**src/rtl/mem_pkg.sv**
```systemverilog
// rtl/mem_pkg.sv - shared width encodings, state type and lane-count helper for memory_stage
package mem_pkg;

  localparam logic [1:0] MEM_BYTE = 2'b00;
  localparam logic [1:0] MEM_HALF = 2'b01;
  localparam logic [1:0] MEM_WORD = 2'b10;

  typedef enum logic [1:0] {
    IDLE     = 2'b00,
    REQ      = 2'b01,
    WAIT_RSP = 2'b10,
    DONE     = 2'b11
  } mem_state_t;

  function automatic int mem_nbytes(input int xlen);
    return xlen / 8;
  endfunction

endpackage

```
**src/rtl/memory_stage_load_align.sv**
```systemverilog
// rtl/memory_stage_load_align.sv - load_align: picks the addressed lane of a read word and extends it
// Purely combinational so the cache refill path can share it.
module load_align
  import mem_pkg::*;
#(
  parameter int XLEN = 32
) (
  input  logic [XLEN-1:0] rdata,
  input  logic [1:0]      offset,
  input  logic [1:0]      width,
  input  logic            sign_extend,
  output logic [XLEN-1:0] data
);

  logic [7:0]  lane_b;
  logic [15:0] lane_h;

  always_comb begin
    lane_b = rdata[8*offset +: 8];
    lane_h = offset[1] ? rdata[31:16] : rdata[15:0];
    unique case (width)
      MEM_BYTE: data = {{(XLEN-8){sign_extend & lane_b[7]}}, lane_b};
      MEM_HALF: data = {{(XLEN-16){sign_extend & lane_h[15]}}, lane_h};
      default:  data = rdata;
    endcase
  end

endmodule

```
**src/rtl/memory_stage.sv**
```systemverilog
// rtl/memory_stage.sv - load/store unit with valid/ready data-memory port and lane alignment
// Optional misalignment trap: MEMORY_STAGE_MISALIGN_TRAP_EN.
module memory_stage
  import mem_pkg::*;
#(
  parameter  int XLEN   = 32,
  localparam int NBYTES = mem_nbytes(XLEN)
) (
  input  logic              clk,
  input  logic              rst,
  input  logic              in_valid,
  output logic              in_ready,
  input  logic [XLEN-1:0]   addr,
  input  logic [XLEN-1:0]   store_data,
  input  logic              mem_write_en,
  input  logic              mem_read_en,
  input  logic [1:0]        mem_width,
  input  logic              sign_extend,
  input  logic [4:0]        rd_in,
  output logic              dmem_req_valid,
  input  logic              dmem_req_ready,
  output logic [XLEN-1:0]   dmem_addr,
  output logic              dmem_we,
  output logic [NBYTES-1:0] dmem_wstrb,
  output logic [XLEN-1:0]   dmem_wdata,
  input  logic              dmem_rsp_valid,
  input  logic [XLEN-1:0]   dmem_rdata,
  output logic              out_valid,
  output logic [XLEN-1:0]   result,
  output logic [4:0]        rd_out,
  output logic              misaligned
);

  mem_state_t        state, state_next;
  logic [XLEN-1:0]   addr_q, wdata_q, result_q, load_value;
  logic [NBYTES-1:0] wstrb_q, wstrb_in;
  logic [XLEN-1:0]   wdata_in;
  logic [1:0]        offset_in, offset_q, width_q;
  logic [4:0]        rd_q, rd_out_q;
  logic              we_q, sign_q;
  logic              accept, is_mem, trap;

  assign accept = in_valid && (state == IDLE);
  assign is_mem = mem_read_en | mem_write_en;

  // Low address bits are forced to the natural alignment of the access size.
  always_comb begin
    offset_in = 2'b00;
    wstrb_in  = '0;
    wdata_in  = store_data;
    unique case (mem_width)
      MEM_BYTE: begin
        offset_in = addr[1:0];
        wstrb_in  = NBYTES'(4'b0001) << offset_in;
        wdata_in  = {4{store_data[7:0]}};
      end
      MEM_HALF: begin
        offset_in = {addr[1], 1'b0};
        wstrb_in  = NBYTES'(4'b0011) << offset_in;
        wdata_in  = {2{store_data[15:0]}};
      end
      default: begin
        offset_in = 2'b00;
        wstrb_in  = '1;
        wdata_in  = store_data;
      end
    endcase
    if (!mem_write_en) wstrb_in = '0;
  end

`ifdef MEMORY_STAGE_MISALIGN_TRAP_EN
  logic misaligned_q;

  assign trap = is_mem &&
                (((mem_width == MEM_HALF) && addr[0]) ||
                 (mem_width[1] && (addr[1:0] != 2'b00)));

  always_ff @(posedge clk) begin
    if (rst)         misaligned_q <= 1'b0;
    else if (accept) misaligned_q <= trap;
  end

  assign misaligned = misaligned_q;
`else
  assign trap       = 1'b0;
  assign misaligned = 1'b0;
`endif

  always_ff @(posedge clk) begin
    if (rst) state <= IDLE;
    else     state <= state_next;
  end

  always_comb begin
    state_next     = state;
    in_ready       = 1'b0;
    dmem_req_valid = 1'b0;
    out_valid      = 1'b0;
    unique case (state)
      IDLE: begin
        in_ready = 1'b1;
        if (in_valid) state_next = (is_mem && !trap) ? REQ : DONE;
      end
      REQ: begin
        dmem_req_valid = !rst;
        if (dmem_req_ready) state_next = we_q ? DONE : WAIT_RSP;
      end
      WAIT_RSP: begin
        if (dmem_rsp_valid) state_next = DONE;
      end
      DONE: begin
        out_valid  = 1'b1;
        state_next = IDLE;
      end
      default: state_next = IDLE;
    endcase
  end

  load_align #(.XLEN(XLEN)) u_load_align (
    .rdata       (dmem_rdata),
    .offset      (offset_q),
    .width       (width_q),
    .sign_extend (sign_q),
    .data        (load_value)
  );

  always_ff @(posedge clk) begin
    if (rst) begin
      addr_q   <= '0;
      wdata_q  <= '0;
      wstrb_q  <= '0;
      we_q     <= 1'b0;
      offset_q <= 2'b00;
      width_q  <= MEM_BYTE;
      sign_q   <= 1'b0;
      rd_q     <= '0;
      result_q <= '0;
      rd_out_q <= '0;
    end else begin
      if (accept) begin
        addr_q   <= addr;
        wdata_q  <= wdata_in;
        wstrb_q  <= wstrb_in;
        we_q     <= mem_write_en;
        offset_q <= offset_in;
        width_q  <= mem_width;
        sign_q   <= sign_extend;
        rd_q     <= rd_in;
        if (!is_mem || trap) begin
          result_q <= addr;
          rd_out_q <= trap ? 5'd0 : rd_in;
        end
      end
      if ((state == REQ) && dmem_req_ready && we_q) begin
        result_q <= addr_q;
        rd_out_q <= 5'd0;
      end
      if ((state == WAIT_RSP) && dmem_rsp_valid) begin
        result_q <= load_value;
        rd_out_q <= rd_q;
      end
    end
  end

  assign dmem_addr  = {addr_q[XLEN-1:2], 2'b00};
  assign dmem_we    = we_q;
  assign dmem_wstrb = wstrb_q;
  assign dmem_wdata = wdata_q;
  assign result     = result_q;
  assign rd_out     = rd_out_q;

endmodule
```
**config.mk**
```make
export PLATFORM = ihp-sg13g2
export DESIGN_NAME = memory_stage
export DESIGN_NICKNAME = d
export VERILOG_FILES = /design/src/rtl/mem_pkg.sv /design/src/rtl/memory_stage_load_align.sv /design/src/rtl/memory_stage.sv
export SDC_FILE = /design/constraint.sdc
export NUM_CORES = 1
export LEC_CHECK = 0
export BUFFER_PORTS_ARGS = -buffer_cell sg13g2_buf_1
export CAP_MARGIN = 20
export CORE_AREA = 25 25 167 205
export DETAILED_ROUTE_END_ITERATION = 8
export DIE_AREA = 0 0 192 230
export HOLD_SLACK_MARGIN = 0.05
export PLACE_DENSITY = 0.77
export SYNTH_ARGS = -nofsm -noshare
export SYNTH_HDL_FRONTEND = slang
export SYNTH_SLANG_ARGS = --single-unit
```
**constraint.sdc**
```tcl
create_clock -name clk -period 2.7 [get_ports clk]
set_clock_uncertainty 0.1 [all_clocks]
set_input_delay 0.81 -clock clk [delete_from_list [all_inputs] [get_ports clk]]
set_output_delay 0.81 -clock clk [all_outputs]
set_load 0.01 [all_outputs]
```
==> flow_summary.toml <==
[sta]
max_freq_mhz = 468
post-route-min-period_ns = 2.14
hold_viol = 0
tightest_slew_ns = 0.402
finalSetupViolations = 0
report.final.slew_viol_count = 0
fin_crit_sh_pct = 79.1
rsz0062_at_grt = "no"
drv_fanout = 1
fin_setup_tns_ns = 0
slew_headroom_pct = 84.0

[setup_path]
slowest_stage = "nor3_1"
path_cells = "buf_1 > nor3_1 > buf_1"
cp.required_ns = 1.79
path_depth = 3
critPathKind = "input port to output port"
reg2reg_depth = 6
critPathArrivalTime_ns = 1.23
cpPeakStageDelay_ns = 0.15
startpoint_type = "input port"
cp_top_family = "buffers and inverters"
end_kind = "output port"
critPathBufInv = 2
cp_common_cell = "buf_1"
critPathMaxFanout = 6

[place]
placedCellCount = 1109
routabilityCongestion = 0.599
io_buffers = 217
dp.final_hpwl_um = 27100

[detailed_routing]
drtIter0Drc = 446
drt_wl_total_um = 33100
ant_nets = 0
via_count = 6639
drc = 0
viasPerCell = 5.68
first_pass_iters = 4
wl_per_cell_um = 28.4

[clock_network]
clock_latency_ns = 0.36
cts.reportedPaths.clkPinSlew_ns = 0.02
clock-root-buffer = "buf_8"
clock-sinks = 118
cts_htree_levels = 5
postCtsSetupRepairBufs = 0
hold_buffers = 0
cts_buffers = 49
cts-resized-gates = 0
cts_tree = "done"
clk_path_buf_depth = 3

[logic_synthesis]
synthSimpleGateAreaFrac_pct = 19.4
synth-compound-area-share_pct = 17.1
syn_area_sq_um = 12400
ys.flop_type = "dfrbpq_1"
syn-mean-instance-area_sq_um = 15.6
muxShareOfSynthArea_pct = 5.74
synth_xor_area_share_pct = 0
ys_seq_area_share_pct = 46.8
ys_ff_latch = 118
ys_types = 36
synth_comb_area_leader = "simple AND/OR/NAND/NOR gates"
syn_inst = 791
synth_warnings = 1

[cells_and_area]
area_growth_pct = 28.1
drive_gt1_share_pct = 5.31
final_cell_mix = "buf_1, nand2_1, dfrbpq_1, tiehi, a21oi_1"
instances_no_fill = 1168
diodes = 0
nFillCells = 1303
final_nets = 1271
final_common_cell = "buf_1"

[global_route]
metal4_usage_pct = 0.522
grt_max_degree = 17
grt_overflow = 0
antenna_found_initial = 0
grt_busiest_layer = "Metal2"
grt_use_metal3_pct = 15.2
metal2_usage_pct = 26.0
grt_pass1_wl_um = 49100
grt_pass1_vias = 6734
track_usage_pct = 10.1

[outcome]
status = "finished, violations left"
violations = "max-fanout violations"

[worst_hold_path]
hold_path.class = "register to register"
min_path_cells = 2

[die]
initial_core_util_pct = 49.3
row_count = 47
taps = 0
core_sq_um = 25100
die-height_um = 230
die_width_um = 192
die_area_sq_um = 44200
ios = 221

[power_and_ir_drop]
p_per_area_nw_per_um2 = 355
ir_drop_uv = 8790
power.leakage_nw = 666

[run]
drv_cap = 0
[path summary, 6_finish.rpt]
check	start	end	slack [ns]
worst max-delay path	rst	dmem_req_valid	0.56
worst min-delay path	result[14]$_SDFFE_PP0P_	result[14]$_SDFFE_PP0P_	0.20
worst max register to register	offset_q[1]$_SDFFE_PP0P_	result[15]$_SDFFE_PP0P_	1.13
worst min register to register	result[14]$_SDFFE_PP0P_	result[14]$_SDFFE_PP0P_	0.20
[flip-flops by register name, summed over array words and instances (netlist names)]
| register | cells |
|---|---|
| width_q | 2 |
| sign_q | 1 |
| state | 2 |
| dmem_wdata | 32 |
| rd_q | 5 |
| offset_q | 2 |
| rd_out | 5 |
| addr_q | 32 |
| dmem_wstrb | 4 |
| dmem_we | 1 |
| result | 32 |
[cells in the mapped netlist (2+ instances only)]
cell	instances	area, sq um
nand2_1	154	1120
dfrbpq_1	118	5780
a21oi_1	98	889
buf_1	56	406
nor2_1	49	356
mux2_1	37	671
a221oi_1	36	523
o21ai_1	36	327
inv_1	35	191
buf_2	24	218
a21o_1	22	279
nor3_1	18	163
buf_8	17	401
nor2b_1	17	154
nand3_1	12	109
nand3b_1	12	152
a22oi_1	8	86.8
nand4_1	7	76.2
buf_4	5	72.6
nand2_2	5	54.4
and2_1	4	36.3
nand2b_1	4	36.3
and3_1	3	38.1
nor2_2	2	21.8
[report_power, final]
part           internal, mW  switching [mW]
clock                  1.76           0.707
combinational         0.206           0.346
sequential             2.55          0.0561
total                  4.52            1.11
[worst min-delay path: cells and delay by family (launching register included)]
family	cells	cell delay, ns
AOI/OAI and AO/OA	1	0.05
and+or+nand+nor	1	0.03
DFF	1	0.18
[final cells by class]
| type | count | area (sq um) | area share, % |
|---|---|---|---|
| sequential | 118 | 5780 | 36.5 |
| multi-input combinational | 532 | 5220 | 33.0 |
| timing repair buffer | 302 | 2200 | 13.9 |
| clock buffer | 49 | 1500 | 9.50 |
| tie | 121 | 878 | 5.55 |
| inverter | 36 | 198 | 1.25 |
| clock inverter | 10 | 54.4 | 0.344 |
[metrics by stage]
| stage | worst slack (ns) | hold slack (ns) | power [mW] | utilization (%) | instance area [sq um] |
|---|---|---|---|---|---|
| after global routing | 0.500 | 0.187 | 5.82 | 63.1 | 15800 |
| after CTS | 0.520 | 0.195 | 5.64 | 63.1 | 15800 |
| after detailed placement | 0.520 | 0.188 | 3.17 | 56.9 | 14300 |
| after global placement | 0.523 | 0.186 | 3.16 | 56.9 | 14300 |
| after floorplan | 0.483 | 0.178 | 2.99 | - | 13200 |
| final | 0.564 | 0.196 | 5.63 | 63.1 | 15800 |
[routing by layer]
metal	part of all wire, %	up-vias	wire, um
Metal1	-	3400	-
Metal2	50	2988	16600
Metal3	44	251	14700
Metal4	5.6	0	1850
Metal5	0	-	0
[logic make-up after synthesis]
kind of cell | Yosys count
flip-flops | 118
buffers and inverters | 139
AND/OR/NAND/NOR | 293
other | 2
multiplexers | 38
AO/OA/AOI/OAI | 201
Note: power is estimated with default switching activity, not from simulation.
